<file path="src/rtl/seg7_monitor.sv">
// seg7_monitor: receive-side observer for a hex-digit 7-segment display bus.
// The active-low segment bus is asynchronous to clk. The block synchronizes
// it, rejects glitches, decodes each stable pattern to a hex digit, checks
// that successive digits step by +1 mod 16, and reports the clk-cycle
// interval between accepted digits.
//
// Optional feature: define SEG7_MON_HIST_EN to add a per-digit histogram
// (ports hist_sel / hist_cnt). When it is undefined those ports and the
// histogram logic are absent.
//
// Ports:
//   clk          system clock
//   rst_n        asynchronous active-low reset
//   seg_in[6:0]  segment bus, bit0=a .. bit6=g, active-low, asynchronous
//   digit[3:0]   last accepted decoded digit
//   digit_valid  one-cycle pulse when a new table digit is accepted
//   pattern_err  one-cycle pulse when a non-table, non-blank pattern is accepted
//   seq_err      one-cycle pulse with digit_valid when digit != previous+1 mod 16
//   interval     clk cycles between the previous and the current accepted digit
//   locked       high while tracking a digit sequence
//   hist_sel     (SEG7_MON_HIST_EN) digit whose histogram count is read
//   hist_cnt     (SEG7_MON_HIST_EN) registered count for hist_sel
module seg7_monitor #(
  parameter int unsigned SYNC_STAGES   = 2,
  parameter int unsigned STABLE_CYCLES = 4,
  parameter int unsigned CNT_W         = 32
) (
  input  logic             clk,
  input  logic             rst_n,
  input  logic [6:0]       seg_in,
  output logic [3:0]       digit,
  output logic             digit_valid,
  output logic             pattern_err,
  output logic             seq_err,
  output logic [CNT_W-1:0] interval,
  output logic             locked
`ifdef SEG7_MON_HIST_EN
  ,
  input  logic [3:0]       hist_sel,
  output logic [15:0]      hist_cnt
`endif
);

  localparam int unsigned SEG_W  = 7;
  localparam int unsigned DIG_W  = 4;
  localparam int unsigned STAB_W = 8;
  localparam int unsigned HIST_W = 16;
  localparam int unsigned NDIG   = 16;

  localparam logic [SEG_W-1:0]  BLANK    = 7'h7F;
  localparam logic [STAB_W-1:0] STAB_MAX = STAB_W'(STABLE_CYCLES - 1);

  typedef enum logic {
    IDLE  = 1'b0,
    TRACK = 1'b1
  } state_t;

  // Decoded result: {hit, digit}; hit is 0 for any pattern outside the table.
  function automatic logic [DIG_W:0] decode(input logic [SEG_W-1:0] pat);
    logic [DIG_W:0] res;
    res = '0;
    unique case (pat)
      7'h40: res = {1'b1, 4'h0};
      7'h79: res = {1'b1, 4'h1};
      7'h24: res = {1'b1, 4'h2};
      7'h30: res = {1'b1, 4'h3};
      7'h19: res = {1'b1, 4'h4};
      7'h12: res = {1'b1, 4'h5};
      7'h02: res = {1'b1, 4'h6};
      7'h78: res = {1'b1, 4'h7};
      7'h00: res = {1'b1, 4'h8};
      7'h10: res = {1'b1, 4'h9};
      7'h08: res = {1'b1, 4'hA};
      7'h03: res = {1'b1, 4'hB};
      7'h46: res = {1'b1, 4'hC};
      7'h21: res = {1'b1, 4'hD};
      7'h06: res = {1'b1, 4'hE};
      7'h0E: res = {1'b1, 4'hF};
      default: res = '0;
    endcase
    return res;
  endfunction

  logic [SEG_W-1:0]  sync_q [SYNC_STAGES];
  logic [SEG_W-1:0]  synced_c;
  logic [SEG_W-1:0]  cand_q;
  logic [SEG_W-1:0]  cand_c;
  logic [STAB_W-1:0] stab_q;
  logic [STAB_W-1:0] stab_c;
  logic [SEG_W-1:0]  acc_q;
  logic              accept_c;
  logic [DIG_W:0]    dec_c;
  logic              dec_hit_c;
  logic [DIG_W-1:0]  dec_digit_c;
  logic              blank_c;
  logic [CNT_W-1:0]  gap_q;
  logic [CNT_W-1:0]  gap_inc_c;
  state_t            state_q;

  // Synchronizer chain; resets to blank so reset never looks like a digit.
  always_ff @(posedge clk or negedge rst_n) begin
    if (!rst_n) begin
      for (int unsigned i = 0; i < SYNC_STAGES; i++) begin
        sync_q[i] <= BLANK;
      end
    end else begin
      sync_q[0] <= seg_in;
      for (int unsigned i = 1; i < SYNC_STAGES; i++) begin
        sync_q[i] <= sync_q[i-1];
      end
    end
  end

  assign synced_c = sync_q[SYNC_STAGES-1];

  // Stability filter: accept fires on the cycle the counter reaches its
  // terminal value, and only for a pattern different from the last accepted.
  always_comb begin
    cand_c   = cand_q;
    stab_c   = stab_q;
    if (synced_c != cand_q) begin
      cand_c = synced_c;
      stab_c = '0;
    end else if (stab_q != STAB_MAX) begin
      stab_c = stab_q + STAB_W'(1);
    end
    accept_c = (stab_c == STAB_MAX) && (cand_c != acc_q);
  end

  assign dec_c       = decode(cand_c);
  assign dec_hit_c   = dec_c[DIG_W];
  assign dec_digit_c = dec_c[DIG_W-1:0];
  assign blank_c     = (cand_c == BLANK);
  assign gap_inc_c   = (gap_q == '1) ? gap_q : gap_q + CNT_W'(1);

  // Candidate, stability count and accepted-pattern registers.
  always_ff @(posedge clk or negedge rst_n) begin
    if (!rst_n) begin
      cand_q <= BLANK;
      stab_q <= '0;
      acc_q  <= BLANK;
    end else begin
      cand_q <= cand_c;
      stab_q <= stab_c;
      if (accept_c) begin
        acc_q <= cand_c;
      end
    end
  end

  // Cycles since the last accept of any kind; saturates at all-ones.
  always_ff @(posedge clk or negedge rst_n) begin
    if (!rst_n) begin
      gap_q <= '0;
    end else if (accept_c) begin
      gap_q <= '0;
    end else begin
      gap_q <= gap_inc_c;
    end
  end

  // Tracking FSM with registered result pulses.
  always_ff @(posedge clk or negedge rst_n) begin
    if (!rst_n) begin
      state_q     <= IDLE;
      locked      <= 1'b0;
      digit       <= '0;
      digit_valid <= 1'b0;
      pattern_err <= 1'b0;
      seq_err     <= 1'b0;
      interval    <= '0;
    end else begin
      digit_valid <= 1'b0;
      pattern_err <= 1'b0;
      seq_err     <= 1'b0;
      if (accept_c) begin
        if (dec_hit_c) begin
          digit       <= dec_digit_c;
          digit_valid <= 1'b1;
          if (state_q == TRACK) begin
            // gap_inc_c is gap+1 with saturation, i.e. the interval.
            interval <= gap_inc_c;
            seq_err  <= (dec_digit_c != DIG_W'(digit + DIG_W'(1)));
          end
          state_q <= TRACK;
          locked  <= 1'b1;
        end else begin
          pattern_err <= !blank_c;
          state_q     <= IDLE;
          locked      <= 1'b0;
        end
      end
    end
  end

`ifdef SEG7_MON_HIST_EN
  logic [HIST_W-1:0] hist_q [NDIG];

  // Per-digit saturating counts, bumped on each registered digit_valid.
  always_ff @(posedge clk or negedge rst_n) begin
    if (!rst_n) begin
      for (int unsigned i = 0; i < NDIG; i++) begin
        hist_q[i] <= '0;
      end
      hist_cnt <= '0;
    end else begin
      if (digit_valid && (hist_q[digit] != '1)) begin
        hist_q[digit] <= hist_q[digit] + HIST_W'(1);
      end
      hist_cnt <= hist_q[hist_sel];
    end
  end
`endif

endmodule

</file>
<file path="config.mk">
export PLATFORM = asap7
export DESIGN_NAME = seg7_monitor
export DESIGN_NICKNAME = d
export VERILOG_FILES = /design/src/rtl/seg7_monitor.sv
export SDC_FILE = /design/constraint.sdc
export NUM_CORES = 1
export LEC_CHECK = 0
export BUFFER_PORTS_ARGS = -buffer_cell BUFx2_ASAP7_75t_R
export CAP_MARGIN = 20
export CORE_MARGIN = 3
export CORE_UTILIZATION = 60
export CORNER = TC
export CTS_CLUSTER_SIZE = 40
export DETAILED_ROUTE_END_ITERATION = 8
export GPL_ROUTABILITY_DRIVEN = 1
export PLACE_DENSITY = 0.79
export SETUP_SLACK_MARGIN = 40.0
export SKIP_LAST_GASP = 1
export SLEW_MARGIN = 20
export SYNTH_ARGS = -nofsm -noshare
export SYNTH_HDL_FRONTEND = slang
export SYNTH_SLANG_ARGS = --single-unit
</file>
<file path="constraint.sdc">
# times in ps, capacitances in fF
create_clock -name clk -period 620 [get_ports clk]
set_input_delay 31 -clock clk [delete_from_list [all_inputs] [get_ports clk]]
set_output_delay 31 -clock clk [all_outputs]
set_load 10 [all_outputs]
</file>
==> flow_summary.json, run 1 <==
{
  "slowest_stage": "DFFASRHQNx1",
  "globalplace.congestion": 0.549,
  "synth.ff_latch_count": 108,
  "num_antenna_cells": 0,
  "clk_latency_ps": 68,
  "grt_pass1_vias": 4803,
  "period_needed_ps": 480,
  "tightest_slew_ps": 249,
  "num_io_pins": 49,
  "maxSlewHeadroom": 0.222,
  "grt.busiest_layer": "M3",
  "path_common_cell": "OA211x2",
  "leakage_nw": 71.5,
  "yosys.area_share.adder": 0,
  "nFillCells": 664,
  "seqPwrFrac": 0.473,
  "crit_path_start_kind": "flip-flop",
  "numCtsBuffers": 9,
  "areaGrowthSynthToFinish_pct": 14.4,
  "vdd_drop_max_mv": 1.83,
  "finish.instance_area_sq_um": 93.5,
  "clockRootBuffer": "BUFx4",
  "htreeDepth": 3,
  "setup_tns_ps": 0,
  "wl_m2_microns": 519,
  "drt-total-wl_mm": 1.46,
  "yosysSeqAreaShare": 0.501,
  "max_cap_viol_count": 0,
  "power.total_uw": 301,
  "coreArea_sq_um": 132,
  "p_comb_frac": 0.123,
  "crit_type": "reg2reg",
  "route.detailed.drc": 0,
  "async_flop_share": 1.00,
  "die_w_microns": 17.7,
  "wl_per_cell_microns": 1.86,
  "io_buffers": 48,
  "critical_path_required_ps": 669,
  "cp-end-kind": "flip-flop",
  "die-area_sq_um": 312,
  "clk_pin_slew_ps": 30,
  "dr_wl_m3_microns": 791,
  "power_density_nw_per_um2": 3220,
  "drt_pass1_iterations": 4,
  "period_share": 0.774,
  "synth.cell_area_sq_um": 81.8,
  "die_y_microns": 17.7,
  "yosysWarningCount": 1,
  "swShare": 0.313,
  "synth_area_per_cell_sq_um": 0.155,
  "fin_hold_ws_ps": -3.48,
  "synth_compound_gate_area_share": 0.142,
  "post_dp_cell_area_sq_um": 89.9,
  "finalSetupViolations": 0,
  "drive_gt1_frac": 0.331,
  "dp_hpwl_mm": 1.06,
  "max_stage_delay_ps": 104,
  "synth_comb_area_leader": "simple AND/OR/NAND/NOR gates",
  "cts_tree": "built",
  "reg2reg_slack_ps": 140,
  "antenna_left": 0,
  "cp_max_fo": 30,
  "crit_chain": "XNOR2x2, AND3x2, OA211x2, OA211x2, OA211x2, NAND2x2, OA21x2",
  "internal-power_uw": 207,
  "postCtsResizedCells": 0,
  "mostFrequentLayoutCells": "DFFASRHQNx1 (108), TIEHIx1 (108), BUFx2 (69), INVx1 (56)",
  "violations": "hold timing",
  "status": "complete, but fails checks",
  "yosysUniqueCellTypes": 38,
  "placedCellCount": 743,
  "rows": 42,
  "overflow": 0,
  "max_freq_mhz": 2080,
  "synth_xor_area_frac": 0.0827,
  "m3_usage": 0.126,
  "grt_util_m4": 0.0169,
  "vias": 5100,
  "stdcell_count": 781,
  "finClkSkew_ps": 6.03,
  "cts_buffer_depth": 2,
  "rsz0062_at_grt": "false",
  "grt_max_degree": 61,
  "hold_viol": 3,
  "yosys.area_share.simple": 0.210,
  "initial_utilization": 0.621,
  "ys.flop_type": "DFFASRHQNx1",
  "synthCells": 529,
  "pwr-share-clk": 0.405,
  "m2_usage": 0.117,
  "grt_pass1_wl_mm": 2.39,
  "maxSlewViolCount": 0,
  "viasPerCell": 6.53,
  "cts_num_sinks": 108,
  "arrival_ps": 529,
  "final_nets": 701,
  "cts_setup_buffers": 0,
  "min_path_type": "in2async",
  "track_usage": 0.0569,
  "drt_iter0_markers": 111,
  "netSwitchingPower_uw": 94.0,
  "wl_m4_microns": 118
}
[layout make-up]
cell class                 count  area (sq um)  area share
tie                          108          4.72      0.0505
timing repair buffer          72          5.29      0.0566
tap                           84          2.45      0.0262
clock buffer                  14          1.82      0.0195
sequential                   108          40.9       0.438
clock inverter                 2         0.160     0.00171
multi-input combinational    334          35.5       0.380
inverter                      59          2.62      0.0281
[layer usage]
metal / share of wire / vias up
M4: 0.081 / 39
M6: 0 / 0
M3: 0.54 / 255
M7: 0 / -
M5: 0.017 / 0
M2: 0.36 / 2842
M1: - / 1964
[power groups by stage]
stage | sequential, mW | clock [mW] | combinational, mW
2_1_floorplan | 0.144 | 0 | 0.0295
3_3_place_gp | 0.146 | 0 | 0.0339
3_5_place_dp | 0.146 | 0 | 0.0343
4_1_cts | 0.142 | 0.122 | 0.0367
5_1_grt | 0.143 | 0.129 | 0.0393
6_report | 0.142 | 0.122 | 0.0369
[synthesized netlist by cell type (6+ instances only)]
master       instances  area [sq um]
AND3x1              22          1.92
NAND2x1             22          1.92
AOI21x1             16          1.87
OR3x1               24          2.10
OAI21x1             10          1.17
BUFx2               14          1.02
AO21x1              36          3.15
BUFx6f               7          1.02
XOR2x2              24          3.85
NOR3x1               6         0.962
DFFASRHQNx1        108          40.9
OA21x2              36          3.67
NOR2x1              21          1.84
OR4x1               17          1.74
AND4x1               8         0.816
XNOR2x2             16          2.57
INVx1               56          2.45
AND2x2              35          3.06
OR2x2               16          1.40
[per-stage QoR]
| step | setup WS (ps) | utilization |
|---|---|---|
| 6_report | 140 | 0.710 |
| 5_1_grt | 127 | 0.710 |
| 4_1_cts | 144 | 0.710 |
| 3_5_place_dp | 148 | 0.683 |
| 3_3_place_gp | 154 | 0.683 |
| 2_1_floorplan | 252 | - |
[timing repair]
item | 4_1_cts | 5_1_grt
hold endpoints to repair | 19 | 0
hold buffers | 22 | 0
endpoints found under the setup margin | 0 | 0
[worst max-delay path: cells and delay by family (launching register included)]
family	cells	cell delay, ps
AOI/OAI and AO/OA	4	193
xor gates and xnor gates	1	48
DFF	1	104
and+or+nand+nor	2	104
[cell families after synthesis]
kind of cell,count (synthesis)
AO/OA/AOI/OAI,110
XOR/XNOR,42
buffers and inverters,86
flip-flops,108
other,1
AND/OR/NAND/NOR,182
[worst paths after layout]
kind / start / end / cells after the start
max: synced_c[0]$_DFF_PN1_ / interval[25]$_DFFE_PN0P_ / 7
min: rst_n / interval[8]$_DFFE_PN0P_ / 2
max reg2reg: synced_c[0]$_DFF_PN1_ / interval[25]$_DFFE_PN0P_ / 7
min reg2reg: sync_q[9]$_DFF_PN1_ / synced_c[2]$_DFF_PN1_ / 1
max in group asynchronous: rst_n / interval[29]$_DFFE_PN0P_ / 3
min in group clk: seg_in[1] / sync_q[8]$_DFF_PN1_ / 4
[registers in the layout (all words and copies together) (netlist names)]
name	count
acc_q	7
stab_q	8
seq_err	1
digit	4
cand_q	7
sync_q	7
pattern_err	1
locked	1
gap_q	32
synced_c	7
digit_valid	1
interval	32
No activity file was read; power rests on OpenSTA's default activity.
==> inputs of run 2 (changes only) <==
--- a/config.mk
+++ b/config.mk
@@ -8,12 +8,12 @@
 export BUFFER_PORTS_ARGS = -buffer_cell BUFx2_ASAP7_75t_R
 export CAP_MARGIN = 20
 export CORE_MARGIN = 3
-export CORE_UTILIZATION = 60
+export CORE_UTILIZATION = 55
 export CORNER = TC
 export CTS_CLUSTER_SIZE = 40
 export DETAILED_ROUTE_END_ITERATION = 8
 export GPL_ROUTABILITY_DRIVEN = 1
-export PLACE_DENSITY = 0.79
+export PLACE_DENSITY = 0.77
 export SETUP_SLACK_MARGIN = 40.0
 export SKIP_LAST_GASP = 1
 export SLEW_MARGIN = 20
==> constraint.sdc (replaced) <==
# times in ps, capacitances in fF
create_clock -name clk -period 400 [get_ports clk]
set_input_delay 20 -clock clk [delete_from_list [all_inputs] [get_ports clk]]
set_output_delay 20 -clock clk [all_outputs]
set_load 10 [all_outputs]
==> run 2 against run 1 <==
Against the previous run:
- the run still ends with hold timing unresolved
- flip-flop and latch count did not move
- wire length grew 13%
- via count grew 9.5%
- sequential share of layout area fell by 2.8 points
- die area up 6.0%
- clock-buffer cell count rose by 1
- cell count increased by 8.3%
- combinational power increased by 100%
- design area up 6.8%
- fmax increased by 28%
- setup slack got worse by 120 ps
- critical path depth rose by 2
- highest routed layer unchanged
==> flow_summary.json, run 2 (synthesis results as in run 1) <==
{
  "clk_latency_ps": 67,
  "nFillCells": 715,
  "wl_per_cell_microns": 1.94,
  "maxSlewHeadroom": 0.279,
  "antenna_left": 0,
  "viasPerCell": 6.60,
  "reg.largest.list": "gap_q x32, interval x32, stab_q x8",
  "finalSetupViolations": 0,
  "max_freq_mhz": 2660,
  "rsz0062_at_grt": "true",
  "route.detailed.drc": 0,
  "seqPwrFrac": 0.440,
  "drt_iter0_markers": 130,
  "max_cap_viol_count": 0,
  "initial_utilization": 0.566,
  "status": "complete, but fails checks",
  "die_y_microns": 18.2,
  "num_io_pins": 49,
  "track_usage": 0.0588,
  "critical_path_required_ps": 452,
  "clockRootBuffer": "BUFx4",
  "io_buffers": 48,
  "swShare": 0.305,
  "max_stage_delay_ps": 73,
  "internal-power_uw": 342,
  "die_w_microns": 18.2,
  "numCtsBuffers": 9,
  "fin_util": 0.692,
  "mostFrequentLayoutCells": "DFFASRHQNx1 (108), TIEHIx1 (108), BUFx2 (76), INVx1 (56), BUFx3 (45)",
  "vdd_drop_max_mv": 1.80,
  "cts_buffer_depth": 2,
  "fin_hold_ws_ps": -0.856,
  "slowest_stage": "DFFASRHQNx1",
  "hold_viol": 1,
  "period_share": 0.940,
  "final_nets": 762,
  "vias": 5586,
  "dp_hpwl_mm": 1.13,
  "finClkSkew_ps": 4.76,
  "crit_path_start_kind": "flip-flop",
  "power_density_nw_per_um2": 4920,
  "num_antenna_cells": 0,
  "rows": 44,
  "htreeDepth": 3,
  "die-area_sq_um": 331,
  "drive_gt1_frac": 0.389,
  "period_needed_ps": 376,
  "crit_type": "reg2reg",
  "tightest_slew_ps": 231,
  "arrival_ps": 428,
  "grt_pass1_vias": 5297,
  "path_common_cell": "OA211x2",
  "grt_max_degree": 63,
  "min_path_type": "in2async",
  "drt-total-wl_mm": 1.64,
  "grt_pass1_wl_mm": 2.54,
  "cts_num_sinks": 108,
  "coreArea_sq_um": 144,
  "areaGrowthSynthToFinish_pct": 22.2,
  "p_comb_frac": 0.152,
  "clk_pin_slew_ps": 30,
  "overflow": 0,
  "cts_tree": "built",
  "pwr-share-clk": 0.408,
  "netSwitchingPower_uw": 150,
  "maxSlewViolCount": 0,
  "cp_max_fo": 7,
  "cp-end-kind": "flip-flop",
  "drt_pass1_iterations": 4,
  "globalplace.congestion": 0.558,
  "violations": "hold timing",
  "crit_chain": "BUFx3, XNOR2x2, AND4x2, OA211x2, OA211x2, OA211x2, NAND2x2, BUFx6f, OA21x2",
  "setup_tns_ps": 0,
  "leakage_nw": 84.0
}
[run 2: cell count changes in the layout (fill, tap and decap cells not counted), sizes merged]
cell  before  now
BUF       86  148
INV       61   60
[run 2: path summary, 6_finish.rpt]
path / endpoint / start / depth (start not counted) / slack [ps]
setup / recovery: interval[21]$_DFFE_PN0P_ / synced_c[1]$_DFF_PN1_ / 9 / 24
hold reg to reg: synced_c[1]$_DFF_PN1_ / sync_q[8]$_DFF_PN1_ / 1 / 42
hold / removal: interval[21]$_DFFE_PN0P_ / rst_n / 2 / -0.9
setup reg to reg: interval[21]$_DFFE_PN0P_ / synced_c[1]$_DFF_PN1_ / 9 / 24
min in group clk: sync_q[10]$_DFF_PN1_ / seg_in[3] / 5 / 18
max in group asynchronous: gap_q[7]$_DFF_PN0_ / rst_n / 3 / 263
[run 2: worst max-delay path: cells and delay by family (launching register included)]
family                    cells  cell delay [ps]
buffers and inverters         2               58
AOI/OAI and AO/OA             4              142
xor gates and xnor gates      1               34
DFF                           1               73
and+or+nand+nor               2               50
[run 2: final cells by class]
type                    instances  area [sq um]  share of cell area
clock inverters                 1        0.0875            0.000876
clock buffers                  15          2.06              0.0206
flip-flops and latches        108          40.9               0.410
multi-input cells             334          35.5               0.356
repair buffers                133          11.3               0.114
inverters                      59          2.62              0.0263
well taps                      88          2.57              0.0257
tie cells                     108          4.72              0.0473
[run 2: repair_timing]
item,in CTS,in global routing
gates resized for setup,5,11
hold buffers,29,0
setup buffers,16,13
setup endpoints to repair,39,40
pin swaps,3,16
hold endpoints to repair,39,0
cloned,0,3
[run 2: power groups by stage]
| stage | registers (mW) | clock network [mW] | logic [mW] |
|---|---|---|---|
| 2_1_floorplan | 0.223 | 0 | 0.0457 |
| 5_1_grt | 0.217 | 0.212 | 0.0787 |
| 3_5_place_dp | 0.224 | 0 | 0.0590 |
| 4_1_cts | 0.217 | 0.202 | 0.0685 |
| 3_3_place_gp | 0.224 | 0 | 0.0582 |
| 6_report | 0.216 | 0.200 | 0.0747 |
[run 2: layer usage]
layer  wire length [microns]  global-route usage  up-vias
M1                         -                   -     2086
M2                       565               0.119     3144
M3                       885               0.133      321
M4                       157              0.0178       35
M5                        32              0.0136        0
M6                         0                   0        0
M7                         0                   0        -
[run 2: stage by stage]
stage | hold slack, ps | cell area (sq um) | power [mW] | cells | setup slack [ps]
2_1_floorplan | -6.67 | 86.4 | 0.269 | 636 | 35.8
3_3_place_gp | 25.5 | 92.3 | 0.282 | 769 | 17.1
3_5_place_dp | 25.6 | 92.3 | 0.283 | 769 | 9.64
4_1_cts | 2.78 | 98.2 | 0.487 | 830 | 31.8
5_1_grt | 1.87 | 99.9 | 0.507 | 846 | 20.0
6_report | -0.856 | 99.9 | 0.491 | 846 | 24.1
==> inputs of run 3 (changes only) <==
--- a/config.mk
+++ b/config.mk
@@ -14,6 +14,7 @@
 export DETAILED_ROUTE_END_ITERATION = 8
 export GPL_ROUTABILITY_DRIVEN = 1
 export PLACE_DENSITY = 0.77
+export RECOVER_POWER = 25
 export SETUP_SLACK_MARGIN = 40.0
 export SKIP_LAST_GASP = 1
 export SLEW_MARGIN = 20
==> run 3 against run 2 <==
Against the previous run:
- flip-flop and latch count unchanged
- critical path type unchanged
- clock-buffer cell count unchanged
- the flow finishes with violations (slew limit)
- sequential share of layout area about the same
- highest routed layer unchanged
- design area about the same
- via count down 0.13%
- register-to-register slack about the same
- critical path depth unchanged
- wire length up 0.49%
- worst hold slack better by 18 ps
==> flow_summary.json, run 3 (synthesis results as in run 1) <==
{
  "status": "complete, but fails checks",
  "violations": "slew limit",
  "swShare": 0.305,
  "drt-total-wl_mm": 1.65,
  "dr_wl_m3_microns": 893,
  "vias": 5579,
  "r2r-start": "synced_c[1]$_DFF_PN1_",
  "num_io_pins": 49,
  "max_freq_mhz": 2660,
  "min_to": "sync_q[13]$_DFF_PN1_",
  "initial_utilization": 0.566,
  "viasPerCell": 6.59,
  "rsz0062_at_grt": "true",
  "cts_tree": "built",
  "vdd_drop_max_mv": 1.80,
  "max_cap_viol_count": 0,
  "reg2reg_depth": 9,
  "maxSlewViolCount": 56,
  "cp-end-kind": "flip-flop",
  "reg.largest.list": "gap_q x32, interval x32, stab_q x8",
  "setup_tns_ps": 0,
  "grt_pass1_vias": 5297,
  "htreeDepth": 3,
  "period_needed_ps": 376,
  "critical_path_required_ps": 452,
  "antenna_left": 0,
  "crit_path_start_kind": "flip-flop",
  "final_nets": 762,
  "grt_pass1_wl_mm": 2.54,
  "areaGrowthSynthToFinish_pct": 22.1,
  "power_density_nw_per_um2": 4920,
  "drt_pass1_iterations": 4,
  "leakage_nw": 83.8,
  "wl_m2_microns": 573,
  "cts_buffer_depth": 2,
  "whs_path_depth": 5,
  "internal-power_uw": 341,
  "coreArea_sq_um": 144,
  "reg2reg_slack_ps": 24,
  "route.detailed.drc": 0,
  "pwr-share-clk": 0.408,
  "arrival_ps": 428,
  "hold_start": "seg_in[6]",
  "overflow": 0,
  "hold_viol": 0,
  "die_w_microns": 18.2,
  "crit_type": "reg2reg",
  "io_buffers": 48,
  "preCtsSetupSlack_ps": 9.64,
  "cts_num_sinks": 108,
  "num_antenna_cells": 0,
  "mostFrequentLayoutCells": "DFFASRHQNx1 (108), TIEHIx1 (108), BUFx2 (78), INVx1 (56), BUFx3 (44)",
  "die-area_sq_um": 331,
  "die_y_microns": 18.2,
  "tightest_slew_ps": 330,
  "stdcell_count": 846,
  "finClkSkew_ps": 4.66,
  "numCtsBuffers": 9,
  "placedCellCount": 769,
  "seq_area_sq_um": 40.9,
  "multi_input_area_sq_um": 35.5,
  "dp_hpwl_mm": 1.13,
  "nFillCells": 717,
  "setup_ws_ps": 23.7,
  "drt_iter0_markers": 117,
  "min_path_type": "in2reg",
  "seqPwrFrac": 0.441,
  "netSwitchingPower_uw": 150,
  "rows": 44,
  "cp_max_fo": 7,
  "wl_per_cell_microns": 1.95,
  "wl_m4_microns": 150,
  "clockRootBuffer": "BUFx4",
  "p_comb_frac": 0.151,
  "period_share": 0.941,
  "clk_pin_slew_ps": 30,
  "grt_max_degree": 63,
  "track_usage": 0.0588,
  "finalSetupViolations": 0,
  "drive_gt1_frac": 0.389,
  "finish.instance_area_sq_um": 99.8,
  "r2r_end": "interval[21]$_DFFE_PN0P_",
  "post_dp_cell_area_sq_um": 92.3,
  "clk_latency_ps": 67,
  "globalplace.congestion": 0.558,
  "maxSlewHeadroom": -0.0308
}
run 3: cell types whose count changed in the layout (fill, tap and decap cells not counted):
cell and change:
BUFx3 -1, BUFx6f -1, BUFx2 +2
run 3: layout make-up:
| cell class | instances | area share |
|---|---|---|
| well taps | 88 | 0.0257 |
| clock buffers | 15 | 0.0206 |
| multi-input cells | 334 | 0.356 |
| repair buffers | 133 | 0.113 |
| inverters | 59 | 0.0263 |
| tie cells | 108 | 0.0473 |
| clock inverters | 1 | 0.000877 |
| flip-flops and latches | 108 | 0.410 |
run 3: metal layers:
| metal | vias up | part of all wire | GRT usage |
|---|---|---|---|
| M7 | - | 0 | 0 |
| M6 | 0 | 0 | 0 |
| M5 | 0 | 0.019 | 0.0136 |
| M4 | 35 | 0.091 | 0.0178 |
| M3 | 321 | 0.54 | 0.133 |
| M2 | 3137 | 0.35 | 0.119 |
| M1 | 2086 | - | - |
run 3: worst max-delay path by stage:
| stage | to | slack (ps) | from | cells after the start |
|---|---|---|---|---|
| after floorplan | interval[30]$_DFFE_PN0P_ | 36 | gap_q[0]$_DFF_PN0_ | 8 |
| after global placement | interval[7]$_DFFE_PN0P_ | 17 | synced_c[2]$_DFF_PN1_ | 8 |
| after detailed placement | interval[30]$_DFFE_PN0P_ | 10 | synced_c[2]$_DFF_PN1_ | 8 |
| after CTS | seq_err$_DFF_PN0_ | 32 | synced_c[4]$_DFF_PN1_ | 9 |
| after global routing | interval[21]$_DFFE_PN0P_ | 20 | synced_c[1]$_DFF_PN1_ | 9 |
| final | interval[21]$_DFFE_PN0P_ | 24 | synced_c[1]$_DFF_PN1_ | 9 |
run 3: what timing repair did:
| action | 4_1_cts | 5_1_grt |
|---|---|---|
| hold endpoints to repair | 39 | 0 |
| setup buffers | 16 | 13 |
| setup endpoints to repair | 39 | 40 |
| resized for setup | 5 | 11 |
| hold buffers | 29 | 0 |
| gates cloned | 0 | 3 |
| pin swaps | 3 | 16 |
run 3: critical path, stage by stage (launching register included):
cell and delay (ps):
DFFASRHQNx1 73, BUFx3 25, XNOR2x2 34, AND4x2 22, OA211x2 38, OA211x2 37, OA211x2 44, NAND2x2 28
BUFx6f 33, OA21x2 23
run 3: through the flow:
step / power (mW) / hold slack [ps] / utilization
2_1_floorplan: 0.269 / -6.67 / -
3_3_place_gp: 0.282 / 25.5 / 0.639
3_5_place_dp: 0.283 / 25.6 / 0.639
4_1_cts: 0.487 / 2.78 / 0.680
5_1_grt: 0.507 / 13.3 / 0.691
6_report: 0.491 / 17.2 / 0.691
run 3: power by group through the flow:
| stage | Combinational (mW) | Clock, mW | Sequential [mW] |
|---|---|---|---|
| after floorplan | 0.0457 | 0 | 0.223 |
| after global placement | 0.0582 | 0 | 0.224 |
| after detailed placement | 0.0590 | 0 | 0.224 |
| after CTS | 0.0685 | 0.202 | 0.217 |
| after global routing | 0.0784 | 0.212 | 0.217 |
| final | 0.0744 | 0.200 | 0.217 |
